## src/rtl/vedic_pkg.sv

```systemverilog
// vedic_pkg: definitions shared by the Vedic multiplier wrapper and the MAC
// accumulator that consumes its products.
//   PROD_W_DEF : width of the unsigned product leaving the 8x8 multiplier
//   state_t    : control states of the accumulator (IDLE -> ACCUM -> DRAIN)
package vedic_pkg;

  localparam int PROD_W_DEF = 16;

  typedef enum logic [1:0] {
    ST_IDLE  = 2'd0,
    ST_ACCUM = 2'd1,
    ST_DRAIN = 2'd2
  } state_t;

endpackage

```

## src/rtl/vedic_byte_ser.sv

```systemverilog
// vedic_byte_ser: ACC_W-to-8 serializer, least significant byte first.
//   clk, rst   : clock and asynchronous active-high reset
//   load       : one-cycle pulse capturing data; out_valid rises the next cycle
//   data       : word to serialize
//   out_ready  : consumer accepts out_byte this cycle
//   out_valid  : out_byte is valid
//   out_byte   : current byte; held stable while out_valid & !out_ready
//   out_last   : high together with the most significant byte
//   done       : combinational pulse on the handshake of the last byte
module vedic_byte_ser #(
  parameter int ACC_W = 24
) (
  input  logic             clk,
  input  logic             rst,
  input  logic             load,
  input  logic [ACC_W-1:0] data,
  input  logic             out_ready,
  output logic             out_valid,
  output logic [7:0]       out_byte,
  output logic             out_last,
  output logic             done
);

  localparam int NBYTES = ACC_W / 8;
  localparam int IDX_W  = (NBYTES > 1) ? $clog2(NBYTES) : 1;
  localparam logic [IDX_W-1:0] LAST_IDX = IDX_W'(NBYTES - 1);

  // Bytes not yet presented, already shifted so the next one sits in [7:0].
  logic [ACC_W-1:0] hold;
  logic [IDX_W-1:0] idx;
  logic             fire;

  assign fire = out_valid & out_ready;
  assign done = fire & out_last;

  // Byte index, pending data and registered output byte/flags.
  always_ff @(posedge clk or posedge rst) begin
    if (rst) begin
      hold      <= {ACC_W{1'b0}};
      idx       <= {IDX_W{1'b0}};
      out_valid <= 1'b0;
      out_byte  <= 8'h00;
      out_last  <= 1'b0;
    end else if (load) begin
      hold      <= data >> 8;
      idx       <= {IDX_W{1'b0}};
      out_valid <= 1'b1;
      out_byte  <= data[7:0];
      out_last  <= (LAST_IDX == {IDX_W{1'b0}});
    end else if (fire) begin
      if (out_last) begin
        hold      <= {ACC_W{1'b0}};
        idx       <= {IDX_W{1'b0}};
        out_valid <= 1'b0;
        out_byte  <= 8'h00;
        out_last  <= 1'b0;
      end else begin
        hold      <= hold >> 8;
        idx       <= idx + IDX_W'(1);
        out_valid <= 1'b1;
        out_byte  <= hold[7:0];
        out_last  <= ((idx + IDX_W'(1)) == LAST_IDX);
      end
    end else begin
      hold      <= hold;
      idx       <= idx;
      out_valid <= out_valid;
      out_byte  <= out_byte;
      out_last  <= out_last;
    end
  end

endmodule

```

## src/rtl/vedic_mac_accum.sv

```systemverilog
// vedic_mac_accum: accumulates a programmed number of unsigned multiplier
// products into a saturating ACC_W-bit accumulator, then drains the result
// LSB-first one byte per handshake.
//   clk, rst          : clock and asynchronous active-high reset
//   start, len        : begin a run of len terms (len==0 means 2**LEN_W); IDLE only
//   in_valid/in_ready : product handshake, in_prod is the product
//   out_valid/out_ready, out_byte, out_last : byte drain handshake
//   busy              : not IDLE
//   ovf               : sticky saturation flag for the current/last run
module vedic_mac_accum
  import vedic_pkg::*;
#(
  parameter int PROD_W = PROD_W_DEF,
  parameter int ACC_W  = 24,
  parameter int LEN_W  = 8
) (
  input  logic              clk,
  input  logic              rst,
  input  logic              start,
  input  logic [LEN_W-1:0]  len,
  input  logic              in_valid,
  output logic              in_ready,
  input  logic [PROD_W-1:0] in_prod,
  output logic              out_valid,
  input  logic              out_ready,
  output logic [7:0]        out_byte,
  output logic              out_last,
  output logic              busy,
  output logic              ovf
);

  localparam int SUM_W = ACC_W + 1;

  state_t           state;
  state_t           next_state;
  logic [ACC_W-1:0] acc;
  logic [ACC_W-1:0] acc_sat;
  logic [SUM_W-1:0] sum;
  // One extra bit so that len==0 can hold the full 2**LEN_W term count.
  logic [LEN_W:0]   remaining;
  logic             in_fire;
  logic             last_term;
  logic             drain_done;

  assign in_fire   = in_valid & in_ready;
  assign last_term = in_fire & (remaining == {{LEN_W{1'b0}}, 1'b1});

  // Saturating add: the carry out of the ACC_W+1-bit sum forces all-ones.
  always_comb begin
    sum     = {1'b0, acc} + {{(SUM_W - PROD_W){1'b0}}, in_prod};
    acc_sat = sum[ACC_W-1:0];
    if (sum[ACC_W]) begin
      acc_sat = {ACC_W{1'b1}};
    end else begin
      acc_sat = sum[ACC_W-1:0];
    end
  end

  // State register.
  always_ff @(posedge clk or posedge rst) begin
    if (rst) begin
      state <= ST_IDLE;
    end else begin
      state <= next_state;
    end
  end

  // Next-state logic.
  always_comb begin
    next_state = state;
    case (state)
      ST_IDLE: begin
        if (start) next_state = ST_ACCUM;
        else       next_state = ST_IDLE;
      end
      ST_ACCUM: begin
        if (last_term) next_state = ST_DRAIN;
        else           next_state = ST_ACCUM;
      end
      ST_DRAIN: begin
        if (drain_done) next_state = ST_IDLE;
        else            next_state = ST_DRAIN;
      end
      default: next_state = ST_IDLE;
    endcase
  end

  // State-decoded outputs.
  always_comb begin
    in_ready = 1'b0;
    busy     = 1'b0;
    case (state)
      ST_IDLE: begin
        in_ready = 1'b0;
        busy     = 1'b0;
      end
      ST_ACCUM: begin
        in_ready = 1'b1;
        busy     = 1'b1;
      end
      ST_DRAIN: begin
        in_ready = 1'b0;
        busy     = 1'b1;
      end
      default: begin
        in_ready = 1'b0;
        busy     = 1'b0;
      end
    endcase
  end

  // Accumulator, term counter and sticky overflow flag.
  always_ff @(posedge clk or posedge rst) begin
    if (rst) begin
      acc       <= {ACC_W{1'b0}};
      remaining <= {(LEN_W + 1){1'b0}};
      ovf       <= 1'b0;
    end else begin
      case (state)
        ST_IDLE: begin
          if (start) begin
            acc       <= {ACC_W{1'b0}};
            ovf       <= 1'b0;
            remaining <= (len == {LEN_W{1'b0}}) ? {1'b1, {LEN_W{1'b0}}}
                                                : {1'b0, len};
          end else begin
            acc       <= acc;
            ovf       <= ovf;
            remaining <= remaining;
          end
        end
        ST_ACCUM: begin
          if (in_fire) begin
            acc       <= acc_sat;
            remaining <= remaining - {{LEN_W{1'b0}}, 1'b1};
            ovf       <= ovf | sum[ACC_W];
          end else begin
            acc       <= acc;
            remaining <= remaining;
            ovf       <= ovf;
          end
        end
        default: begin
          acc       <= acc;
          remaining <= remaining;
          ovf       <= ovf;
        end
      endcase
    end
  end

  // The final sum goes straight into the serializer, so the first byte is
  // valid one cycle after the last input handshake.
  vedic_byte_ser #(
    .ACC_W (ACC_W)
  ) u_ser (
    .clk       (clk),
    .rst       (rst),
    .load      (last_term),
    .data      (acc_sat),
    .out_ready (out_ready),
    .out_valid (out_valid),
    .out_byte  (out_byte),
    .out_last  (out_last),
    .done      (drain_done)
  );

endmodule

```

## config.mk

```make
export PLATFORM = asap7
export DESIGN_NAME = vedic_mac_accum
export DESIGN_NICKNAME = d
export VERILOG_FILES = /design/src/rtl/vedic_pkg.sv /design/src/rtl/vedic_byte_ser.sv /design/src/rtl/vedic_mac_accum.sv
export SDC_FILE = /design/constraint.sdc
export NUM_CORES = 1
export LEC_CHECK = 0
export BUFFER_PORTS_ARGS = -buffer_cell BUFx4_ASAP7_75t_R
export CORE_MARGIN = 2
export CORE_UTILIZATION = 66
export CORNER = BC
export DETAILED_ROUTE_END_ITERATION = 10
export PLACE_DENSITY = 0.91
export SLEW_MARGIN = 20
export SYNTH_ARGS = -nofsm -noshare
export SYNTH_HDL_FRONTEND = slang
export SYNTH_HIERARCHICAL = 1
export SYNTH_MINIMUM_KEEP_SIZE = 0
export SYNTH_SLANG_ARGS = --single-unit
```

## constraint.sdc

```tcl
# times in ps, capacitances in fF
create_clock -name clk -period 480 [get_ports clk]
set_input_delay 24 -clock clk [delete_from_list [all_inputs] [get_ports clk]]
set_output_delay 24 -clock clk [all_outputs]
set_load 5 [all_outputs]
```

==> results of run 1 <==
state kept, by name, indices dropped and copies added (netlist names):
name,flops
acc,24
u_ser/hold,16
remaining,9
u_ser/out_byte,8
state,2
u_ser/idx,2
ovf,1
u_ser/out_last,1
u_ser/out_valid,1
final timing paths:
path                         startpoint           endpoint  cells after the start
hold reg to reg            remaining[6]       remaining[6]                      1
hold / removal                   len[6]       remaining[6]                      4
min in group asynchronous           rst     u_ser/hold[15]                      2
setup reg to reg                 acc[0]  u_ser/out_byte[2]                     11
max in group asynchronous           rst             acc[3]                      2
setup / recovery                 acc[0]  u_ser/out_byte[2]                     11
routing by layer:
metal / routed length, µm / track usage
M7: 3 / 0.00219
M6: 3 / 0
M5: 48 / 0.0265
M4: 183 / 0.0199
M3: 779 / 0.178
M2: 486 / 0.193
logic make-up after synthesis:
| logic type | Yosys count |
|---|---|
| other | 2 |
| flip-flops | 64 |
| adder cells (fa/ha/maj) | 5 |
| AND/OR/NAND/NOR | 127 |
| buffers and inverters | 94 |
| AO/OA/AOI/OAI | 175 |
| XOR/XNOR | 40 |
power breakdown:
group / internal [mW] / leakage [nW] / switching [mW] / total (mW)
logic: 0.376 / 36.2 / 0.388 / 0.765
registers: 0.233 / 6.88 / 0.0701 / 0.303
clock network: 0.0778 / 1.29 / 0.0738 / 0.152
critical path, stage by stage (launching register included):
cell and delay [ps]:
DFFASRHQNx1 46, INVx1 16, NAND2x1 12, FAx1 25
MAJx2 23, OA21x2 19, AOI211x1 24, OR3x2 37
AO21x1 50, BUFx3 48, NAND2x1 19, AO222x2 19
metrics by stage:
| step | cell area [µm²] | util |
|---|---|---|
| 3_3_place_gp | 77.9 | 0.756 |
| 3_5_place_dp | 77.9 | 0.756 |
| 4_1_cts | 80.1 | 0.777 |
| 5_1_grt | 80.1 | 0.777 |
| 6_report | 80.1 | 0.777 |
| 2_1_floorplan | 73.9 | - |
layout make-up:
type,count,share of cell area
Sequential cell,64,0.303
Inverter,67,0.0379
Multi-Input combinational cell,347,0.514
Tie cell,64,0.0349
Clock buffer,15,0.0202
Clock inverter,1,0.000910
Timing Repair Buffer,51,0.0619
Tap cell,74,0.0269
placed cells by master, fill, tap and decap left out, drive strengths merged, types with 2 or more instances in the layout:
master and count:
AND2 34, AND3 12, AND4 4, AND5 3, AO21 36, AO22 13, AO221 6, AO222 17
AO32 19, AOI21 11, AOI211 2, AOI22 5, AOI221 2, BUF 66, DFFASRHQN 64, INV 68
MAJ 4, NAND2 37, NAND3 3, NOR2 9, OA21 24, OA211 10, OAI21 18, OAI22 9
OR2 8, OR3 7, OR4 7, OR5 2, TIEHI 64, XNOR2 29, XOR2 11
==> results.toml, run 1 <==
[clock_network]
cts_tree = "done"
clock_sinks = 64
clock_latency_ps = 47
cts_resized = 0
cts_buffers = 9
postCtsHoldBufs = 7
cts.htree.levels = 3
cts_max_path_buffers = 2
clkTransAtPathRegs_ps = 23
cts_root_buf = "BUFx2"
cts_setup_buffers = 0

[yosys]
yosys_warnings = 33
ys_ff_latch = 64
yosys-top-cells-count = "DFFASRHQNx1, INVx1, AO21x1, AND2x2"
avgSynthCellArea_um2 = 0.140
synth_top_area_frac = 0.341
synth_comb_area_leader = "compound AO/OA/AOI/OAI gates"
ys_seq_area_frac = 0.341
synth.distinct_cells = 50
synth-simple-area-share = 0.177
yosysTopAreaCell = "DFFASRHQNx1"
synth_area_leaders = "DFFASRHQNx1, XNOR2x2, AO21x1, AO222x2, INVx1"
yosys.area_share.xor_xnor = 0.0907
syn_area_um2 = 71.2
ys.flop_type = "DFFASRHQNx1"
synth_compound_area_frac = 0.300
synth_fa_ha_area_frac = 0.0102
netlist_instances = 507
async_flop_share = 1.00

[job]
drv_cap = 0

[grt]
grt_max_degree = 37
grt_pass1_vias = 4763
grt_pass1_wl_mm = 2.39
grt_util_all_layers = 0.0862
gr-total-overflow = 0

[worst_setup_path]
worstSetupPathType = "register to register"
crit_path_max_fanout = 14
cp.arrival_ps = 393
required_ps = 513
setup.worst_path.end_class = "register"
cp-start-kind = "register"
rrSetupSlack_ps = 120

[place]
pre_cts_slack_ps = 129
post-dp-hpwl_mm = 1.14
place_inst = 660
gp_congestion = 0.603
io_buffers = 41

[timing]
slew-limit-headroom = 0.261
fin_tns_setup_ps = 0
hold_ws_ps = 6.58
layout_min_cycle_time_ps = 360
period_share = 0.749
drv_slew = 0
setup_ws_ps = 120
setup_viol_count_final = 0
rsz0062_at_grt = "no"
hold_viol = 0
max_freq_mhz = 2780
fin_skew_ps = 4.38
tightest_slew_ps = 237

[cells_and_area]
fin_cells = 683
multiInputGateArea_um2 = 41.2
drive_gt1_frac = 0.371
syn2layout_area_growth_pct = 12.5
nets = 634
fillers = 489
regArea_um2 = 24.3
diodes = 0

[floorplan]
rows = 37
core_um2 = 103
die_h_um = 14.4
start_util = 0.691
boundaryPins = 42
design.die.area_um2 = 207
fp.dieW_um = 14.4

[pwr]
leakage_nw = 44.4
total_power_mw = 1.22
ir_drop_mv = 5.35
power.density_mw_per_mm2 = 15200

[drt]
wire_per_inst_um = 2.20
finalWirelength_mm = 1.50
drc = 0
first_pass_iters = 4
vias = 5310
viasPerCell = 7.77
antenna_left = 0
drtIter0Drc = 155

[run_status]
status = "complete, no violations"

[worst_hold_path]
min_path_type = "input pin to register"
(Power assumes the default switching activity.)
==> inputs of run 2 (changes only) <==
- ABC_AREA: default -> 1
- CORE_UTILIZATION: 66 -> 62
- PLACE_DENSITY: 0.91 -> 0.86
- clock period: 480 -> 375 ps (I/O delays scaled with it)
==> run 2 against run 1 <==
Clock power up 9%; critical path depth is 4 higher; worst setup slack got worse by 59 ps; flip-flop and latch count stayed put; wire length shrank 1.1%; area after synthesis is 9.2% higher; clock skew fell by 1.8 ps; highest routed layer is now M5.
==> results.toml, run 2 <==
[timing]
drv_slew = 0
period_share = 0.837
fin_tns_setup_ps = 0
hold_ws_ps = 1.91
tightest_slew_ps = 186
rsz0062_at_grt = "no"
max_freq_mhz = 3180
layout_min_cycle_time_ps = 314
hold_viol = 0
setup_viol_count_final = 0
fin_skew_ps = 2.59
slew-limit-headroom = 0.420

[worst_setup_path]
r2r_start = "acc[0]"
worstSetupPathType = "register to register"
slowest_delay_ps = 50
required_ps = 408
slowest_stage = "DFFASRHQNx1"
worstRegToRegCells = 15
crit_chain = "INVx1 > NAND2x1 > FAx1 > INVx1 > NOR2x1 > OAI21x1 > OAI21x1 > AND2x2 > OAI21x1 > INVx3 > NOR2x1 > INVx1 > AND2x2 > AOI21x1 > NAND2x1"
crit_path_max_fanout = 12
cp-start-kind = "register"
rrSetupSlack_ps = 61
cp.arrival_ps = 347
crit_end = "u_ser/hold[6]"
cp-startpoint = "acc[0]"
setup.worst_path.end_class = "register"
timing.rr.end = "u_ser/hold[6]"

[pwr]
p_sw_frac = 0.500
combPwrFrac = 0.650
power.density_mw_per_mm2 = 19500
clkPwrFrac = 0.097
p_int_mw = 0.856
ir_drop_mv = 10.7
seqPwrFrac = 0.253
leakage_nw = 48.3
p_switching_mw = 0.856

[yosys]
yosysTopAreaCell = "DFFASRHQNx1"
ys_ff_latch = 64
async_flop_share = 1.00
ys_seq_area_frac = 0.312
netlist_instances = 610
avgSynthCellArea_um2 = 0.127
yosys-top-cells-count = "INVx1, NAND2x1, DFFASRHQNx1, AOI21x1, NOR2x1"
syn_area_um2 = 77.8
yosys_warnings = 33
yosys.cell_count.top_type = "INVx1"
ys.flop_type = "DFFASRHQNx1"
synth_top_area_frac = 0.312
synth.distinct_cells = 37
synth_area_leaders = "DFFASRHQNx1, AOI21x1, NAND2x1, OAI21x1, INVx1"

[floorplan]
design.die.area_um2 = 231
fp.dieW_um = 15.2
start_util = 0.647
rows = 40
core_um2 = 120
boundaryPins = 42
die_h_um = 15.2

[drt]
finalWirelength_mm = 1.49
drc = 0
viasPerCell = 6.62
vias = 5324
wire_per_inst_um = 1.85
antenna_left = 0
drtIter0Drc = 94
first_pass_iters = 3

[clock_network]
cts_setup_buffers = 0
clkTransAtPathRegs_ps = 16
cts_buffers = 9
cts_max_path_buffers = 2
clock_sinks = 64
clock_latency_ps = 47
cts_root_buf = "BUFx4"
cts.htree.levels = 3
cts_tree = "done"

[grt]
gr-total-overflow = 0
grt_pass1_wl_mm = 2.46
grt_pass1_vias = 5086
grt_util_m2 = 0.175
grt_util_all_layers = 0.0811
grt_max_degree = 37
grt_use_m4 = 0.0213
grt_use_m3 = 0.173
busiest_layer = "M2"

[cells_and_area]
final_common_cell = "INVx1"
multiInputGateArea_um2 = 46.4
top_regs = "acc (24), u_ser/hold (16), remaining (9)"
layout_common_cells = "INVx1, NAND2x1, DFFASRHQNx1, TIEHIx1, AOI21x1"
final_cell_area_um2 = 87.7
fillers = 661
nets = 750
syn2layout_area_growth_pct = 12.8
diodes = 0
regArea_um2 = 24.3
top_register = "acc"
largest_reg_flops = 24
drive_gt1_frac = 0.264

[place]
io_buffers = 41
post-dp-hpwl_mm = 1.19
post_dp_cell_area_um2 = 85.5
gp_congestion = 0.568

[run_status]
status = "complete, no violations"

[worst_hold_path]
min_path_type = "input pin to register"

[job]
drv_cap = 0
## run 2: changes by cell type in the layout (fill, tap and decap cells not counted), moves of 10 or more
| cell | delta |
|---|---|
| AND2x2 | +10 |
| AO222x2 | -17 |
| AO22x1 | -11 |
| AO32x1 | -13 |
| AOI21x1 | +44 |
| INVx1 | +42 |
| NAND2x1 | +41 |
| NAND3x1 | +23 |
| NOR2x1 | +37 |
| OA21x2 | -24 |
| OAI21x1 | +23 |
| XNOR2x2 | -17 |
| XOR2x2 | +11 |
## run 2: layout make-up
type,count,area share
clock buffers,12,0.0130
clock inverters,3,0.00266
inverters,113,0.0579
multi-input cells,413,0.529
flip-flops and latches,64,0.277
well taps,80,0.0266
tie cells,64,0.0319
repair buffers,55,0.0625
## run 2: repair_timing
item,in CTS,in global routing
hold buffers,5,2
endpoints found under the hold margin,4,11
resized for setup,0,0
## run 2: worst max-delay path: cells and delay by family, from the launching register on
kind	cells	cell delay [ps]
adders and majority gates	1	32
AOI/OAI and AO/OA	4	55
and+or+nand+nor	6	90
DFF	1	50
buffers and inverters	4	69
## run 2: power by group through the flow
stage | Clock [mW] | Combinational [mW] | Sequential (mW)
finish | 0.166 | 1.11 | 0.433
global route | 0.175 | 1.16 | 0.438
CTS | 0.167 | 1.11 | 0.433
detailed placement | 0 | 1.11 | 0.438
global placement | 0 | 1.09 | 0.436
floorplan | 0 | 1.00 | 0.416
## run 2: metal layers
layer,up-vias,wire length (µm)
M7,-,0
M6,0,0
M5,0,38
M4,35,129
M3,256,783
M2,2946,536
M1,2087,-
## run 2: metrics by stage
| stage | cells | util | total power, mW | setup WS [ps] |
|---|---|---|---|---|
| 2_1_floorplan | 672 | - | 1.42 | 89.4 |
| 3_3_place_gp | 780 | 0.711 | 1.53 | 72.6 |
| 3_5_place_dp | 780 | 0.711 | 1.55 | 66.3 |
| 4_1_cts | 800 | 0.726 | 1.71 | 63.0 |
| 5_1_grt | 804 | 0.730 | 1.77 | 48.6 |
| 6_report | 804 | 0.730 | 1.71 | 61.0 |
## run 2: cell families (layout without fill, tap and decap cells)
group | after synthesis | after routing | share of synthesized area
AOI/OAI and AO/OA | 152 | 152 | 0.224
xor gates and xnor gates | 31 | 31 | 0.0639
adders and majority gates | 2 | 2 | 0.00431
buffers and inverters | 131 | 183 | 0.0906
DFF | 64 | 64 | 0.312
other | 2 | 64 | 0.00112
and+or+nand+nor | 228 | 228 | 0.304
## run 2: how the worst min path moves through the flow
| stage | from | to | slack, ps | cells past startpoint |
|---|---|---|---|---|
| floorplan | len[0] | remaining[0] | 21 | 2 |
| global placement | len[0] | remaining[0] | 40 | 3 |
| detailed placement | len[0] | remaining[0] | 40 | 3 |
| CTS | len[2] | remaining[2] | 0.1 | 4 |
| global route | len[2] | remaining[2] | 0.9 | 4 |
| finish | len[2] | remaining[2] | 2 | 4 |
==> inputs of run 3 (changes only) <==
- ABC_AREA: 1 -> 0
- CORE_UTILIZATION: 62 -> 61
- clock period: 375 -> 310 ps (I/O delays scaled with it)
==> run 3 against run 2 <==
Clock power increased by 78%; power increased by 15%; maximum frequency increased by 5.5%; critical path type unchanged; largest cell class unchanged; highest routed layer unchanged.
==> results.toml, run 3 (same netlist as run 1, synthesis figures left out) <==
[run_status]
status = "complete, no violations"

[cells_and_area]
top_register = "acc"
layout_common_cells = "INVx1, DFFASRHQNx1, TIEHIx1"
drive_gt1_frac = 0.391
diodes = 0
fillers = 588
syn2layout_area_growth_pct = 15.7
top_regs = "acc (24), u_ser/hold (16), remaining (9)"
multiInputGateArea_um2 = 41.2
regArea_um2 = 24.3
largest_reg_flops = 24
nets = 652

[clock_network]
cts_tree = "done"
cts_root_buf = "BUFx4"
cts.htree.levels = 3
clock_sinks = 64
clkTransAtPathRegs_ps = 16
cts_max_path_buffers = 2
clock_latency_ps = 48
cts_buffers = 9

[drt]
first_pass_iters = 4
finalWirelength_mm = 1.53
dr_wl_m4_um = 192
viasPerCell = 7.72
antenna_left = 0
wl_m3_um = 774
wire_per_inst_um = 2.17
vias = 5443
wl_m2_um = 523
drc = 0
drtIter0Drc = 148

[timing]
setup_viol_count_final = 0
fin_tns_setup_ps = 0
fin_skew_ps = 3.76
drv_slew = 0
hold_viol = 0
period_share = 0.960
rsz0062_at_grt = "no"
slew-limit-headroom = 0.477
tightest_slew_ps = 167
max_freq_mhz = 3360
layout_min_cycle_time_ps = 298
setup_ws_ps = 12.4

[pwr]
p_switching_mw = 0.832
combPwrFrac = 0.610
seqPwrFrac = 0.239
p_int_mw = 1.14
power.density_mw_per_mm2 = 23900
clkPwrFrac = 0.151
p_sw_frac = 0.423
total_power_mw = 1.97
leakage_nw = 46.6
ir_drop_mv = 10.1

[worst_setup_path]
cp_common_cell = "NAND2x1"
r2r_start = "acc[0]"
required_ps = 343
crit_path_max_fanout = 17
crit_family = "compound AO/OA/AOI/OAI gates"
cp.buffers_inverters = 2
worstRegToRegCells = 11
timing.rr.end = "u_ser/hold[1]"
crit_chain = "INVx1 > NAND2x1 > FAx1 > MAJx2 > OA21x2 > AOI211x1 > OR3x2 > AO21x2 > BUFx10 > NAND2x1 > AO222x2"
setup.worst_path.end_class = "register"
rrSetupSlack_ps = 12
slowest_delay_ps = 44
cp.arrival_ps = 331
slowest_stage = "DFFASRHQNx1"
worstSetupPathType = "register to register"
cp-start-kind = "register"

[worst_hold_path]
min_from = "len[0]"
min_to = "remaining[0]"
worstHoldPathCells = 3
min_path_type = "input pin to register"

[grt]
gr-total-overflow = 0
grt_max_degree = 37
grt_pass1_wl_mm = 2.42
grt_util_all_layers = 0.0849
grt_pass1_vias = 4910

[place]
post-dp-hpwl_mm = 1.16
pre_cts_slack_ps = 11.3
io_buffers = 41
gp_congestion = 0.623

[floorplan]
core_um2 = 113
start_util = 0.629
design.die.area_um2 = 219
rows = 39
die_h_um = 14.8
boundaryPins = 42
fp.dieW_um = 14.8

[job]
drv_cap = 0
## run 3: power groups by stage
| stage | Combinational [mW] | Clock, mW | Sequential, mW |
|---|---|---|---|
| 2_1_floorplan | 1.06 | 0 | 0.445 |
| 3_3_place_gp | 1.16 | 0 | 0.473 |
| 3_5_place_dp | 1.18 | 0 | 0.475 |
| 4_1_cts | 1.19 | 0.296 | 0.469 |
| 5_1_grt | 1.24 | 0.307 | 0.477 |
| 6_report | 1.20 | 0.296 | 0.471 |
## run 3: worst max path at each step
stage | depth (start not counted) | endpoint | start | slack (ps)
2_1_floorplan | 13 | u_ser/hold[0] | acc[0] | 8
3_3_place_gp | 11 | u_ser/hold[4] | acc[0] | 18
3_5_place_dp | 11 | u_ser/hold[1] | acc[0] | 11
4_1_cts | 11 | u_ser/hold[1] | acc[0] | 8
5_1_grt | 11 | u_ser/hold[1] | acc[0] | 3
6_report | 11 | u_ser/hold[1] | acc[0] | 12
## run 3: layer usage
metal,global-route usage,part of all wire,vias up
M1,-,-,1972
M2,0.191,0.34,3030
M3,0.175,0.51,405
M4,0.0270,0.13,36
M5,0.0195,0.027,0
M6,0,0,0
M7,0,0,-
## run 3: cell type report
type / instances / area share
Timing Repair Buffer: 69 / 0.0797
Tie cell: 64 / 0.0340
Tap cell: 78 / 0.0276
Clock buffer: 16 / 0.0269
Inverter: 67 / 0.0368
Multi-Input combinational cell: 347 / 0.500
Sequential cell: 64 / 0.295
## run 3: timing repair
item / CTS / global route
hold buffers: 15 / 2
setup endpoints to repair: 0 / 10
endpoints found under the hold margin: 17 / 4
gates resized for setup: 0 / 2
setup buffers: 0 / 1
## run 3: worst reg2reg max path, stage by stage, from the launching register on
cell,delay (ps)
DFFASRHQNx1,44
INVx1,16
NAND2x1,13
FAx1,25
MAJx2,24
OA21x2,20
AOI211x1,16
OR3x2,34
AO21x2,26
BUFx10,26
NAND2x1,18
AO222x2,21
## run 3: through the flow
| step | hold slack, ps | cell area [µm²] | instances | utilization |
|---|---|---|---|---|
| floorplan | 18.5 | 73.9 | 569 | - |
| global placement | 37.5 | 78.7 | 671 | 0.696 |
| detailed placement | 37.8 | 78.7 | 671 | 0.696 |
| CTS | 1.17 | 82.1 | 702 | 0.725 |
| global route | 0.849 | 82.4 | 705 | 0.728 |
| finish | 2.05 | 82.4 | 705 | 0.728 |
